**src/rtl/cortex_lb_hub.sv**
```systemverilog
// Local-bus hub: one master port fanned out to NUM_CHILDREN-1 child blocks, with an internal
// register file at block 0, a staggered per-child reset sequencer and a response timeout.
module cortex_lb_hub #(
  parameter int unsigned LB_DATA_W      = 32,
  parameter int unsigned LB_ADDR_W      = 16,
  parameter int unsigned LB_ADDR_BLK_W  = 4,
  parameter int unsigned NUM_CHILDREN   = 4,
  parameter int unsigned TIMEOUT_CYCLES = 64,
  parameter int unsigned RST_STAGGER    = 4,
  parameter logic [LB_DATA_W-1:0] DEFAULT_DATA_VAL = 'hdeadbabe
) (
  input  logic                                    clk,
  input  logic                                    rst,
  input  logic                                    lb_wr_en,
  input  logic                                    lb_rd_en,
  input  logic [LB_ADDR_W-1:0]                    lb_addr,
  input  logic [LB_DATA_W-1:0]                    lb_wr_data,
  output logic                                    lb_wr_valid,
  output logic                                    lb_rd_valid,
  output logic [LB_DATA_W-1:0]                    lb_rd_data,
  output logic [NUM_CHILDREN-2:0]                 chld_lb_wr_en,
  output logic [NUM_CHILDREN-2:0]                 chld_lb_rd_en,
  output logic [LB_ADDR_W-LB_ADDR_BLK_W-1:0]      chld_lb_addr,
  output logic [LB_DATA_W-1:0]                    chld_lb_wr_data,
  input  logic [NUM_CHILDREN-2:0]                 chld_lb_wr_valid,
  input  logic [NUM_CHILDREN-2:0]                 chld_lb_rd_valid,
  input  logic [(NUM_CHILDREN-1)*LB_DATA_W-1:0]   chld_lb_rd_data,
  output logic [NUM_CHILDREN-2:0]                 chld_rst
);

  localparam int unsigned NCH     = NUM_CHILDREN - 1;
  localparam int unsigned CA_W    = LB_ADDR_W - LB_ADDR_BLK_W;
  localparam int unsigned SEQ_MAX = RST_STAGGER * NCH;
  localparam int unsigned SEQ_W   = $clog2(SEQ_MAX + 1);
  localparam int unsigned TO_W    = $clog2(TIMEOUT_CYCLES + 1);

  localparam logic [1:0] IDLE = 2'd0;
  localparam logic [1:0] WAIT = 2'd1;
  localparam logic [1:0] RESP = 2'd2;

  logic [1:0]               state;
  logic [SEQ_W-1:0]         seq_cnt;
  logic [NCH-1:0]           seq_done;
  logic [NCH-1:0]           rst_ctrl;
  logic                     st_timeout;
  logic                     st_fault;
  logic [3:0]               st_blk;
  logic                     txn_wr;
  logic [LB_ADDR_BLK_W-1:0] txn_blk;
  logic [NCH-1:0]           txn_hot;
  logic [TO_W-1:0]          to_cnt;

  logic [LB_ADDR_BLK_W-1:0] blk;
  logic [CA_W-1:0]          caddr;
  logic                     req;
  logic                     blk_is_zero;
  logic [NCH-1:0]           blk_hot;
  logic                     child_go;
  logic                     sel_valid;
  logic [LB_DATA_W-1:0]     sel_data;
  logic [LB_DATA_W-1:0]     status_word;
  logic [LB_DATA_W-1:0]     local_data;

  assign blk         = lb_addr[LB_ADDR_W-1 -: LB_ADDR_BLK_W];
  assign caddr       = lb_addr[CA_W-1:0];
  assign req         = lb_wr_en | lb_rd_en;
  assign blk_is_zero = (blk == '0);
  assign chld_rst    = ~seq_done | rst_ctrl;
  assign child_go    = |(blk_hot & ~chld_rst);

  always_comb begin
    seq_done = '0;
    blk_hot  = '0;
    sel_data = '0;
    for (int unsigned j = 0; j < NCH; j++) begin
      seq_done[j] = (32'(seq_cnt) >= RST_STAGGER * (j + 1));
      blk_hot[j]  = (32'(blk) == j + 1);
      if (txn_hot[j]) sel_data = chld_lb_rd_data[j*LB_DATA_W +: LB_DATA_W];
    end
  end

  // Only the valid matching the pending transaction type from the selected child counts.
  assign sel_valid = txn_wr ? |(txn_hot & chld_lb_wr_valid) : |(txn_hot & chld_lb_rd_valid);

  always_comb begin
    status_word       = '0;
    status_word[0]    = st_timeout;
    status_word[1]    = st_fault;
    status_word[11:8] = st_blk;
    local_data        = DEFAULT_DATA_VAL;
    case (caddr)
      CA_W'(0): local_data = LB_DATA_W'(rst_ctrl);
      CA_W'(1): local_data = status_word;
      CA_W'(2): local_data = LB_DATA_W'(32'h0C0B_0001);
      default:  local_data = DEFAULT_DATA_VAL;
    endcase
  end

  always_ff @(posedge clk) begin
    if (rst) begin
      state           <= IDLE;
      seq_cnt         <= '0;
      rst_ctrl        <= '0;
      st_timeout      <= 1'b0;
      st_fault        <= 1'b0;
      st_blk          <= '0;
      txn_wr          <= 1'b0;
      txn_blk         <= '0;
      txn_hot         <= '0;
      to_cnt          <= '0;
      lb_wr_valid     <= 1'b0;
      lb_rd_valid     <= 1'b0;
      lb_rd_data      <= '0;
      chld_lb_wr_en   <= '0;
      chld_lb_rd_en   <= '0;
      chld_lb_addr    <= '0;
      chld_lb_wr_data <= '0;
    end else begin
      if (seq_cnt != SEQ_W'(SEQ_MAX)) seq_cnt <= seq_cnt + 1'b1;
      lb_wr_valid   <= 1'b0;
      lb_rd_valid   <= 1'b0;
      chld_lb_wr_en <= '0;
      chld_lb_rd_en <= '0;

      case (state)
        IDLE: begin
          if (req && child_go) begin
            chld_lb_wr_en   <= lb_wr_en ? blk_hot : '0;
            chld_lb_rd_en   <= lb_wr_en ? '0 : blk_hot;
            chld_lb_addr    <= caddr;
            chld_lb_wr_data <= lb_wr_data;
            txn_wr          <= lb_wr_en;
            txn_blk         <= blk;
            txn_hot         <= blk_hot;
            to_cnt          <= '0;
            state           <= WAIT;
          end else if (req) begin
            // Local, unmapped or held-child access: answered next cycle without a child strobe.
            lb_wr_valid <= lb_wr_en;
            lb_rd_valid <= ~lb_wr_en;
            if (!lb_wr_en) lb_rd_data <= blk_is_zero ? local_data : DEFAULT_DATA_VAL;
            if (blk_is_zero) begin
              if (lb_wr_en && caddr == CA_W'(0)) rst_ctrl <= lb_wr_data[NCH-1:0];
              if (lb_wr_en && caddr == CA_W'(1)) begin
                st_timeout <= 1'b0;
                st_fault   <= 1'b0;
                st_blk     <= '0;
              end
            end else begin
              st_fault <= 1'b1;
              st_blk   <= 4'(blk);
            end
            state <= RESP;
          end
        end
        WAIT: begin
          if (sel_valid) begin
            lb_wr_valid <= txn_wr;
            lb_rd_valid <= ~txn_wr;
            if (!txn_wr) lb_rd_data <= sel_data;
            state <= RESP;
          end else if (to_cnt == TO_W'(TIMEOUT_CYCLES)) begin
            lb_wr_valid <= txn_wr;
            lb_rd_valid <= ~txn_wr;
            if (!txn_wr) lb_rd_data <= DEFAULT_DATA_VAL;
            st_timeout <= 1'b1;
            st_blk     <= 4'(txn_blk);
            state      <= RESP;
          end else begin
            to_cnt <= to_cnt + 1'b1;
          end
        end
        RESP:    state <= IDLE;
        default: state <= IDLE;
      endcase
    end
  end

endmodule

```
**config.mk**
```make
export PLATFORM = asap7
export DESIGN_NAME = cortex_lb_hub
export DESIGN_NICKNAME = d
export VERILOG_FILES = /design/src/rtl/cortex_lb_hub.sv
export SDC_FILE = /design/constraint.sdc
export NUM_CORES = 1
export LEC_CHECK = 0
export ABC_AREA = 1
export BUFFER_PORTS_ARGS = -buffer_cell BUFx2_ASAP7_75t_R
export CORE_ASPECT_RATIO = 1.4
export CORE_MARGIN = 0.5
export CORE_UTILIZATION = 57
export CORNER = TC
export CTS_CLUSTER_SIZE = 28
export DETAILED_ROUTE_END_ITERATION = 7
export PLACE_DENSITY_LB_ADDON = 0.12
export SLEW_MARGIN = 10
export SYNTH_ARGS = -nofsm -noshare
export SYNTH_HDL_FRONTEND = slang
export SYNTH_SLANG_ARGS = --single-unit
```
**constraint.sdc**
```tcl
# times in ps, capacitances in fF
create_clock -name clk -period 590 [get_ports clk]
set_clock_uncertainty 5 [all_clocks]
set_input_delay 0 -clock clk [delete_from_list [all_inputs] [get_ports clk]]
set_output_delay 0 -clock clk [all_outputs]
set_load 1 [all_outputs]
```
Word-level counts from Yosys, hierarchy flattened
Cells that the tools add are included.

storage, ports and cells
  flip-flop bits (word level) = 114
  output and inout port bits = 87

operators by class
  bitwise gates (word level) = 11
  mux-type cells = 48
  order comparisons = 3
  eq/ne operators = 23
  add/subtract/negate cells = 2
  reduce and logical (&&, ||, !) cells = 20

operators with widths
  cell                                                                    number
  32-bit two-way mux                                                      11
  32-bit case mux with 3 select lines                                     1
  32-bit case mux with 2 select lines                                     1
  4-bit two-way mux                                                       6
  7-bit two-way mux                                                       3
  2-bit != test, second input constant                                    9
  1-bit two-way mux                                                       16
  3-bit != test, second input constant                                    5
  7-bit case mux with 2 select lines                                      1
  7-bit AND reduction                                                     2
  12-bit by 1-bit equality test with 1-bit output, second input constant  1
  12-bit by 2-bit equality test with 1-bit output, second input constant  1
  12-bit logical NOT                                                      1
  3-bit AND                                                               3
  3-bit OR reduction                                                      3
  4-bit by 2-bit equality test with 1-bit output, second input constant   2
  4-bit greater-or-equal comparator, second input constant                2
  2-bit two-way mux                                                       4
  4-bit case mux with 2 select lines                                      1
  4-bit AND reduction                                                     2
  4-bit OR reduction                                                      2
  7-bit by 1-bit adder with 7-bit output, second input constant           1
  7-bit equality test, second input constant                              1
  3-bit NOT                                                               2
  other kinds (18)                                                        26

Logic depth before layout (Yosys ltp)
Gate-level depths: netlist of the first run.

  depth in word-level cells = 9
  mapped depth = 12

Worst setup path after synthesis of the first run
No wires, ideal clock.

  path kind = flip-flop to flip-flop
  start = register state[1]
  end = register lb_rd_data[0]
  setup slack = 268.6 ps
  arrival time = 295.9 ps
  clock period less this slack = 321.4 ps
  setup time = 20.5 ps
  stages on the path, launching flop included = 12
  buffers on the path = 1
  cells stage by stage = DFFHQNx1 > INVx2 > NOR2x1 > OAI21x1 > INVx1 > NAND2x1 > INVx2 > NOR2x2 > NAND2x2 > BUFx6f > OAI21x1 > NOR2x2

between the ends
  longest elaborated chain between the ends = 3

RTL lines
  element                                                                              RTL line  source
  start, declared                                                                      41        logic [1:0] state;
  start signal, assigned                                                               101       state <= IDLE;
  start signal, assigned                                                               136       state <= WAIT;
  start signal, assigned                                                               153       state <= RESP;
  2-bit by 1-bit equality test with 1-bit output or 2-bit logical NOT (tied branches)  125       case (state)
  3-bit != test (no line) (tied with other cells)                                      --
  7-bit AND reduction (no line)                                                        --
  end signal, assigned                                                                 141       if (!lb_wr_en) lb_rd_data <= blk_is_zero ? local_data : DEFAULT_DATA_VAL;
  end signal, assigned                                                                 160       if (!txn_wr) lb_rd_data <= sel_data;
  end, declared                                                                        20        output logic [LB_DATA_W-1:0] lb_rd_data,

Several ways; a longest one is shown, not always the timed one.
A chain may end at the register's enable or synchronous reset.

Worst setup path in the final report of the first run
  start = register txn_hot[2]
  end = register lb_rd_data[17]

between the ends
  longest elaborated chain between the ends = 5

RTL lines
  element                                                                               RTL line  source
  start, declared                                                                       50        logic [NCH-1:0] txn_hot;
  start signal, assigned                                                                134       txn_hot <= blk_hot;
  3-bit AND                                                                             83        assign sel_valid = txn_wr ? |(txn_hot & chld_lb_wr_valid) : |(txn_hot & chld_lb_rd_valid);
  3-bit OR reduction                                                                    83
  1-bit two-way mux                                                                     83
  3-bit != test (no line) or 32-bit two-way mux (tied branches)                         --
  7-bit AND reduction (no line) or 32-bit case mux with 2 select lines (tied branches)  --

Several ways; a longest one is shown, not always the timed one. The select of a mux whose other input is x is not followed.

==> results of run 1 <==
cells by family after synthesis:
| kind of cell | count (synthesis) | share of synthesized area (%) |
|---|---|---|
| buffers and inverters | 180 | 10.1 |
| AO/OA/AOI/OAI | 273 | 31.2 |
| flip-flops | 114 | 34.4 |
| XOR/XNOR | 2 | 0.332 |
| AND/OR/NAND/NOR | 232 | 23.9 |
worst min path at each step:
stage / cells after the start / end
global route: 6 / chld_lb_addr[5]
finish: 6 / st_blk[3]
floorplan: 1 / chld_lb_wr_en[0]
CTS: 5 / lb_rd_data[13]
detailed placement: 2 / rst_ctrl[0]
global placement: 2 / rst_ctrl[0]
sequential cells by signal (all words and copies together), names as in the netlist:
register and count:
chld_lb_wr_data 32, lb_rd_data 32, chld_lb_addr 12, to_cnt 7, seq_cnt 4, st_blk 4, txn_blk 4, chld_lb_rd_en 3
chld_lb_wr_en 3, rst_ctrl 3, txn_hot 3, state 2, lb_rd_valid 1, lb_wr_valid 1, st_fault 1, st_timeout 1
txn_wr 1
power by group:
part / internal, mW / switching, mW / leakage (nW)
combinational: 0.0622 / 0.0519 / 112
clock: 0.188 / 0.122 / 9.01
sequential: 0.240 / 0.00420 / 25.2
total: 0.491 / 0.178 / 146
stage by stage:
step                      setup slack, ps  utilization [%]  std cells  total power, mW  area, sq um
after detailed placement              123             69.0       1113            0.339          114
after floorplan                       269                -        801            0.310         96.7
final                                95.3             86.8       1455            0.669          144
after global routing                 79.7             86.8       1455            0.680          144
after CTS                             123             83.5       1378            0.659          138
after global placement                129             69.0       1113            0.338          114
metal layers:
metal  routed length (um)  vias to the layer above  GRT usage (%)
M6                      0                        0              0
M4                    275                      136           5.82
M3                   1500                      679           36.9
M7                      0                        -              0
M5                     86                        0           4.12
M2                    840                     4906           30.1
M1                      -                     3688              -
critical path: stages (launching register included):
cell	delay, ps
DFFHQNx1	61
INVx3	40
AOI22x1	26
BUFx2	24
NAND2x1	8
BUFx2	20
OAI21x1	13
NAND2x1	21
INVx2	19
NOR2x2	40
NAND2x2	94
BUFx6f	53
AND2x2	29
NOR2x1	11
cells in the final DEF, fill, tap and decap left out, types with 6 or more instances in the layout:
cell type	Yosys	layout
AND2x2	28	28
AND2x4	7	7
AND3x1	47	47
AO21x1	43	42
AOI21x1	47	47
BUFx10	0	17
BUFx2	42	550
BUFx3	2	7
DFFHQNx1	114	114
INVx1	125	124
INVx2	5	6
NAND2x1	50	50
NAND3x1	23	23
NOR2x1	52	52
NOR2x2	9	9
OA21x2	105	105
OA22x2	14	14
OAI21x1	38	38
OAI22x1	19	19
OR3x1	7	7
final cells by class:
cell class / instances / area (sq um)
Clock inverter: 11 / 2.04
Fill cell: 633 / 21.8
Timing Repair Buffer: 559 / 41.0
Multi-Input combinational cell: 507 / 53.7
Tap cell: 112 / 3.27
Inverter: 131 / 5.85
Clock buffer: 21 / 4.88
Sequential cell: 114 / 33.2
timing repair:
item	in CTS	in global routing
endpoints found under the setup margin	0	0
hold buffers	233	77
endpoints found under the hold margin	103	32
==> results.py, run 1 <==
metrics = {
    "clock_network": {
        "insertion_delay_ps": 85,
        "cts_tree": "built",
        "htree_num_levels": 4,
        "cts.clk_slew.worst_paths_ps": 15,
        "cts_setup_buffers": 0,
        "cts_buffers": 17,
        "cts.sinks": 114,
        "clockBufferDepth": 2,
        "cts_resized": 0,
        "root_buffer": "BUFx4",
    },
    "grt": {
        "grt_usage_pct": 16.0,
        "grt_max_degree": 56,
        "overflow": 0,
        "first_global_vias": 8721,
        "grt_pass1_wl_um": 4090,
    },
    "yosys": {
        "synth_top_area_share_pct": 34.4,
        "synth.avg_cell_area_sq_um": 0.121,
        "synth_common_cells": "125 x INVx1, 114 x DFFHQNx1, 105 x OA21x2, 52 x NOR2x1, 50 x NAND2x1",
        "synth_warnings": 1,
        "synthCells": 801,
        "synth_top_flop_cell": "DFFHQNx1",
        "ys_seq_area_share_pct": 34.4,
        "synth-async-reset-ratio_pct": 0,
        "synth_cell_type_count": 28,
        "synthTopCellsByArea": "DFFHQNx1 34%, OA21x2 11%, AOI21x1 5.7%, INVx1 5.7%, NOR2x1 4.7%",
        "synth.largest_area_cell": "DFFHQNx1",
        "synth_seq_cells": 114,
        "syn_nets": 955,
        "netlist_area_sq_um": 96.7,
        "synth.most_common_cell": "INVx1",
    },
    "critical_path": {
        "cp-startpoint": "txn_hot[2]",
        "critPathKind": "reg2reg",
        "worstPathArrival_ps": 566,
        "ff2ff_setup_slack_ps": 95,
        "r2r_start": "txn_hot[2]",
        "cp.required_ps": 662,
        "cp-start-kind": "flip-flop",
        "r2r_cells": 13,
        "end_kind": "flip-flop",
        "rr_endpoint": "lb_rd_data[17]",
        "crit_fanout": 35,
        "crit_path_end": "lb_rd_data[17]",
    },
    "placement": {
        "dp_hpwl_um": 1530,
        "portBuffers": 240,
        "routabilityCongestion": 0.556,
    },
    "timing": {
        "hold_viol_final": 0,
        "tightest_slew_ps": 219,
        "timing.fmax_mhz": 2020,
        "slew_headroom_pct": 31.5,
        "slew_viol_final": 0,
        "tns_ps": 0,
        "whs_ps": 3.14,
        "timing.final.crit_period_ps": 495,
        "setup_violations": 0,
        "timing.final.crit_share_pct": 83.8,
        "rsz0062_at_grt": "false",
    },
    "floorplan": {
        "io_pins": 241,
        "start_util_pct": 58.3,
        "die_h_um": 16.4,
        "die_x_um": 12.0,
        "rows": 56,
        "die_area_sq_um": 197,
        "fp.coreArea_sq_um": 166,
    },
    "layout": {
        "antenna_cells": 0,
        "areaGrowthSynthToFinish_pct": 48.9,
        "nets": 1484,
        "drive_above_1_share_pct": 57.6,
    },
    "min_path": {
        "min_from": "lb_addr[15]",
        "hp-class": "in2reg",
    },
    "power": {
        "power_density_nw_per_um2": 4650,
        "leakagePower_nw": 146,
        "peakVddDrop_uv": 3770,
    },
    "route": {
        "viasPerCell": 6.47,
        "via_count": 9409,
        "drtPass1Iterations": 4,
        "drc": 0,
        "post_drt_wl_per_cell_um": 1.85,
        "drtAntennaViolNets": 0,
        "wl_um": 2700,
        "drt_iter0_markers": 146,
    },
    "status": {
        "status": "complete, no violations",
    },
    "flow_run": {
        "cap_violations": 0,
    },
}
Power figures use the tool's default switching activity.
==> run 2: changes to the inputs <==
CORE_UTILIZATION = 48   (was 57)
clock period = 450 ps   (was 590 ps; I/O delays follow)
==> run 2 against run 1 <==
Net effect:
- non-clock buffer count is 15 higher
- sequential share of layout area is 0.20 points lower
- critical path type unchanged
- routed wire length is 7.6% lower
- via count is 3.8% lower
- critical endpoint is now lb_rd_data[21]
- largest power group unchanged
- final area is 0.88% higher
- highest routed layer unchanged
==> results.py, run 2 (same netlist as run 1, synthesis figures left out) <==
metrics = {
    "status": {
        "status": "complete, no violations",
    },
    "timing": {
        "setup_violations": 0,
        "tightest_slew_ps": 256,
        "timing.final.crit_share_pct": 88.2,
        "slew_viol_final": 0,
        "whs_ps": 3.62,
        "slew_headroom_pct": 19.9,
        "timing.fmax_mhz": 2520,
        "rsz0062_at_grt": "false",
        "timing.final.crit_period_ps": 397,
        "hold_viol_final": 0,
        "tns_ps": 0,
    },
    "clock_network": {
        "cts_tree": "built",
        "cts.clk_slew.worst_paths_ps": 16,
        "cts.sinks": 114,
        "root_buffer": "BUFx4",
        "cts_setup_buffers": 0,
        "cts_buffers": 17,
        "clockBufferDepth": 2,
        "htree_num_levels": 4,
        "insertion_delay_ps": 83,
    },
    "power": {
        "p_sw_share_pct": 26.5,
        "power_mw": 0.853,
        "peakVddDrop_uv": 2850,
        "seqPwrFrac_pct": 37.6,
        "p_clk_share_pct": 44.5,
        "power_density_nw_per_um2": 5870,
        "p_int_mw": 0.626,
        "leakagePower_nw": 147,
        "power_frac_comb_pct": 17.9,
        "p_switching_mw": 0.226,
    },
    "floorplan": {
        "fp.coreArea_sq_um": 200,
        "rows": 62,
        "die_area_sq_um": 231,
        "start_util_pct": 48.4,
        "die_x_um": 13.0,
        "io_pins": 241,
        "die_h_um": 17.8,
    },
    "placement": {
        "dp_hpwl_um": 1620,
        "portBuffers": 240,
        "routabilityCongestion": 0.560,
    },
    "critical_path": {
        "cp.required_ps": 515,
        "crit_buf_inv": 5,
        "cp_cell_sequence": "INVx2 -> NOR2x1 -> OAI21x1 -> INVx1 -> NAND2x1 -> INVx2 -> NOR2x2 -> NAND2x2 -> BUFx3 -> NAND2x1 -> AOI21x1 -> BUFx2",
        "end_kind": "flip-flop",
        "worstPathArrival_ps": 462,
        "cpPeakStageDelay_ps": 66,
        "cpLargestDelayFamily": "buffers and inverters",
        "crit_fanout": 19,
        "cp-start-kind": "flip-flop",
        "cpMaxStageDelayCell": "DFFHQNx1",
        "critPathKind": "reg2reg",
    },
    "route": {
        "viasPerCell": 6.11,
        "drtAntennaViolNets": 0,
        "post_drt_wl_per_cell_um": 1.68,
        "m2Wirelength_um": 815,
        "drtPass1Iterations": 4,
        "routed-wl-m3_um": 1340,
        "drc": 0,
        "wl_um": 2490,
        "drt_iter0_markers": 135,
        "via_count": 9056,
        "m4_length_um": 242,
    },
    "grt": {
        "first_global_vias": 8644,
        "grt_usage_pct": 12.9,
        "grt_max_degree": 82,
        "grt_pass1_wl_um": 3860,
        "overflow": 0,
    },
    "layout": {
        "nets": 1499,
        "most-common-layout-cells": "556 x BUFx2, 124 x INVx1, 114 x DFFHQNx1, 105 x OA21x2, 52 x NOR2x1",
        "top_regs": "chld_lb_wr_data: 32 flops, lb_rd_data: 32 flops, chld_lb_addr: 12 flops",
        "areaGrowthSynthToFinish_pct": 50.2,
        "nFillCells": 1010,
        "final_common_cell": "BUFx2",
        "drive_above_1_share_pct": 58.0,
        "antenna_cells": 0,
    },
    "flow_run": {
        "cap_violations": 0,
    },
    "min_path": {
        "hp-class": "in2reg",
    },
}
==> run 2: cell types whose count changed in the layout (fill, tap and decap cells not counted), sizes merged <==
cell and change:
BUF +14, INV +1
==> run 2: stage by stage <==
step / setup WS, ps / util, % / area, sq um / cells
2_1_floorplan: 129 / - / 96.7 / 801
3_3_place_gp: 80.5 / 57.9 / 116 / 1134
3_5_place_dp: 74.8 / 57.9 / 116 / 1134
4_1_cts: 53.1 / 69.7 / 139 / 1400
5_1_grt: 36.6 / 72.7 / 145 / 1482
6_report: 53.2 / 72.7 / 145 / 1482
==> run 2: final timing paths <==
kind | start | endpoint | slack [ps] | cells after the start
worst max register to register | state[1] | lb_rd_data[21] | 53 | 12
worst min-delay path | lb_addr[7] | chld_lb_addr[7] | 4 | 6
worst max-delay path | state[1] | lb_rd_data[21] | 53 | 12
worst min register to register | to_cnt[1] | to_cnt[1] | 51 | 1
==> run 2: power groups by stage <==
stage	logic, mW	clock network (mW)	registers [mW]
after global placement	0.116	0	0.330
after CTS	0.142	0.383	0.321
after detailed placement	0.116	0	0.330
final	0.153	0.379	0.320
after global routing	0.159	0.391	0.321
after floorplan	0.0770	0	0.329
==> run 2: what timing repair did <==
action | in CTS | in global routing
hold buffers | 234 | 82
gates resized for setup | 0 | 0
endpoints found under the hold margin | 105 | 36
==> run 2: cell type report <==
| class | count | area, sq um | share of cell area (%) |
|---|---|---|---|
| timing repair buffer | 574 | 42.3 | 29.1 |
| inverter | 131 | 5.85 | 4.03 |
| clock inverter | 12 | 2.11 | 1.46 |
| multi-input combinational | 507 | 53.7 | 37.0 |
| sequential | 114 | 33.2 | 22.9 |
| tap | 124 | 3.62 | 2.49 |
| clock buffer | 20 | 4.45 | 3.06 |
==> run 2: worst register-to-register path, stage by stage, from the launching register on <==
cell and delay (ps):
DFFHQNx1 66, INVx2 23, NOR2x1 42, OAI21x1 20
INVx1 19, NAND2x1 17, INVx2 20, NOR2x2 18
NAND2x2 46, BUFx3 53, NAND2x1 20, AOI21x1 13
BUFx2 23
==> run 2: routing by layer <==
layer	vias to the layer above	share of wire, %	track usage (%)
M5	0	3.9	3.98
M1	3718	-	-
M6	0	0	0
M4	143	9.7	3.47
M7	-	0	0
M3	569	54	28.6
M2	4626	33	26.4
==> run 3: changes to the inputs <==
clock period = 365 ps   (was 450 ps; I/O delays follow)
==> run 3 against run 2 <==
Net effect:
- sequential cell count unchanged
- non-clock buffer count down 6
- global-route usage up 0.21 points
- sequential power up 23%
- critical path type unchanged
- largest cell class unchanged
- highest routed layer unchanged
==> results.py, run 3 (same netlist as run 1, synthesis figures left out) <==
metrics = {
    "placement": {
        "dp_hpwl_um": 1620,
        "routabilityCongestion": 0.571,
        "dpl_cell_area_sq_um": 116,
        "portBuffers": 240,
    },
    "flow_run": {
        "cap_violations": 0,
    },
    "clock_network": {
        "holdBufCountCts": 236,
        "clockBufferDepth": 2,
        "root_buffer": "BUFx4",
        "cts.sinks": 114,
        "cts.clk_slew.worst_paths_ps": 14,
        "cts_buffers": 17,
        "cts_resized": 0,
        "cts_setup_buffers": 0,
        "insertion_delay_ps": 83,
        "cts_tree": "built",
        "htree_num_levels": 4,
    },
    "grt": {
        "first_global_vias": 8726,
        "grt_pass1_wl_um": 3910,
        "grt_max_degree": 52,
        "grt_usage_pct": 13.1,
        "overflow": 0,
    },
    "floorplan": {
        "fp.coreArea_sq_um": 200,
        "die_area_sq_um": 231,
        "die_x_um": 13.0,
        "start_util_pct": 48.4,
        "die_h_um": 17.8,
        "io_pins": 241,
        "rows": 62,
    },
    "critical_path": {
        "cpPeakStageDelay_ps": 54,
        "ff2ff_setup_slack_ps": 23,
        "end_kind": "flip-flop",
        "crit_buf_inv": 5,
        "worstPathArrival_ps": 405,
        "r2r_start": "txn_hot[0]",
        "cpMaxStageDelayCell": "DFFHQNx1",
        "cp-start-kind": "flip-flop",
        "cp.required_ps": 428,
        "cp_cell_sequence": "INVx1 -> AOI22x1 -> BUFx2 -> NAND2x1 -> BUFx2 -> OAI21x1 -> NAND2x1 -> INVx2 -> NOR2x2 -> NAND2x2 -> BUFx6f -> AND2x2 -> NOR2x1",
        "crit_fanout": 38,
        "r2r_cells": 13,
        "rr_endpoint": "lb_rd_data[17]",
        "critPathKind": "reg2reg",
        "cpLargestDelayFamily": "buffers and inverters",
    },
    "status": {
        "status": "complete, no violations",
    },
    "min_path": {
        "hold_path_end": "lb_rd_data[29]",
        "hold_depth": 6,
        "hp-class": "in2reg",
        "min_from": "chld_lb_rd_data[29]",
    },
    "layout": {
        "top_regs": "chld_lb_wr_data: 32 flops, lb_rd_data: 32 flops, chld_lb_addr: 12 flops",
        "nets": 1493,
        "drive_above_1_share_pct": 57.8,
        "most-common-layout-cells": "550 x BUFx2, 124 x INVx1, 114 x DFFHQNx1, 105 x OA21x2, 52 x NOR2x1",
        "antenna_cells": 0,
        "final_cell_area_sq_um": 145,
        "final_common_cell": "BUFx2",
        "areaGrowthSynthToFinish_pct": 49.9,
    },
    "timing": {
        "setup_violations": 0,
        "rsz0062_at_grt": "false",
        "timing.final.crit_period_ps": 342,
        "hold_viol_final": 0,
        "slew_viol_final": 0,
        "tns_ps": 0,
        "whs_ps": 1.17,
        "timing.fmax_mhz": 2920,
        "slew_headroom_pct": 62.5,
        "timing.final.crit_share_pct": 93.7,
        "tightest_slew_ps": 120,
    },
    "power": {
        "p_switching_mw": 0.270,
        "power_mw": 1.09,
        "p_int_mw": 0.821,
        "peakVddDrop_uv": 3380,
        "p_sw_share_pct": 24.8,
        "power_frac_comb_pct": 16.8,
        "power_density_nw_per_um2": 7530,
        "leakagePower_nw": 149,
        "seqPwrFrac_pct": 36.2,
        "p_clk_share_pct": 46.9,
    },
    "route": {
        "drc": 0,
        "drtPass1Iterations": 4,
        "drtAntennaViolNets": 0,
        "drt_iter0_markers": 123,
        "viasPerCell": 6.13,
        "via_count": 9042,
        "post_drt_wl_per_cell_um": 1.71,
        "wl_um": 2520,
    },
}
==> run 3: per-layer routing <==
layer	GRT usage, %	wire, um
M4	4.24	236
M5	3.75	85
M6	0	0
M3	29.7	1350
M7	0	0
M2	25.5	845
==> run 3: layout make-up <==
type	instances	area (sq um)
tap	124	3.62
inverter	131	5.85
timing repair buffer	568	42.0
fill	1042	54.9
multi-input combinational	507	53.7
clock buffer	23	5.44
sequential	114	33.2
clock inverter	9	1.09
==> run 3: through the flow <==
step           worst slack [ps]  util [%]  cells
2_1_floorplan              43.6         -    801
3_3_place_gp               44.3      58.0   1134
3_5_place_dp               40.0      58.0   1134
4_1_cts                    28.6      69.8   1402
5_1_grt                    4.92      72.5   1476
6_report                   22.9      72.5   1476
==> run 3: worst reg2reg max path: cells and delay by family, from the launching register on <==
kind,cells,stage delay (ps)
compound gates,2,31
buf+inv,5,116
flops,1,54
simple gates,6,121
==> run 3: power groups by stage <==
stage,Sequential [mW],Clock (mW),Combinational (mW)
2_1_floorplan,0.406,0,0.0950
3_3_place_gp,0.407,0,0.141
3_5_place_dp,0.407,0,0.142
4_1_cts,0.395,0.515,0.174
5_1_grt,0.395,0.527,0.191
6_report,0.395,0.512,0.183
==> run 3: worst max-delay path by stage <==
stage | to | startpoint | slack [ps] | depth (start not counted)
floorplan | lb_rd_data[0] | state[1] | 44 | 11
CTS | lb_rd_data[12] | txn_hot[0] | 29 | 13
finish | lb_rd_data[17] | txn_hot[0] | 23 | 13
global route | lb_rd_data[11] | txn_hot[0] | 5 | 13
global placement | lb_rd_data[18] | txn_hot[1] | 44 | 11
detailed placement | lb_rd_data[12] | txn_hot[1] | 40 | 11
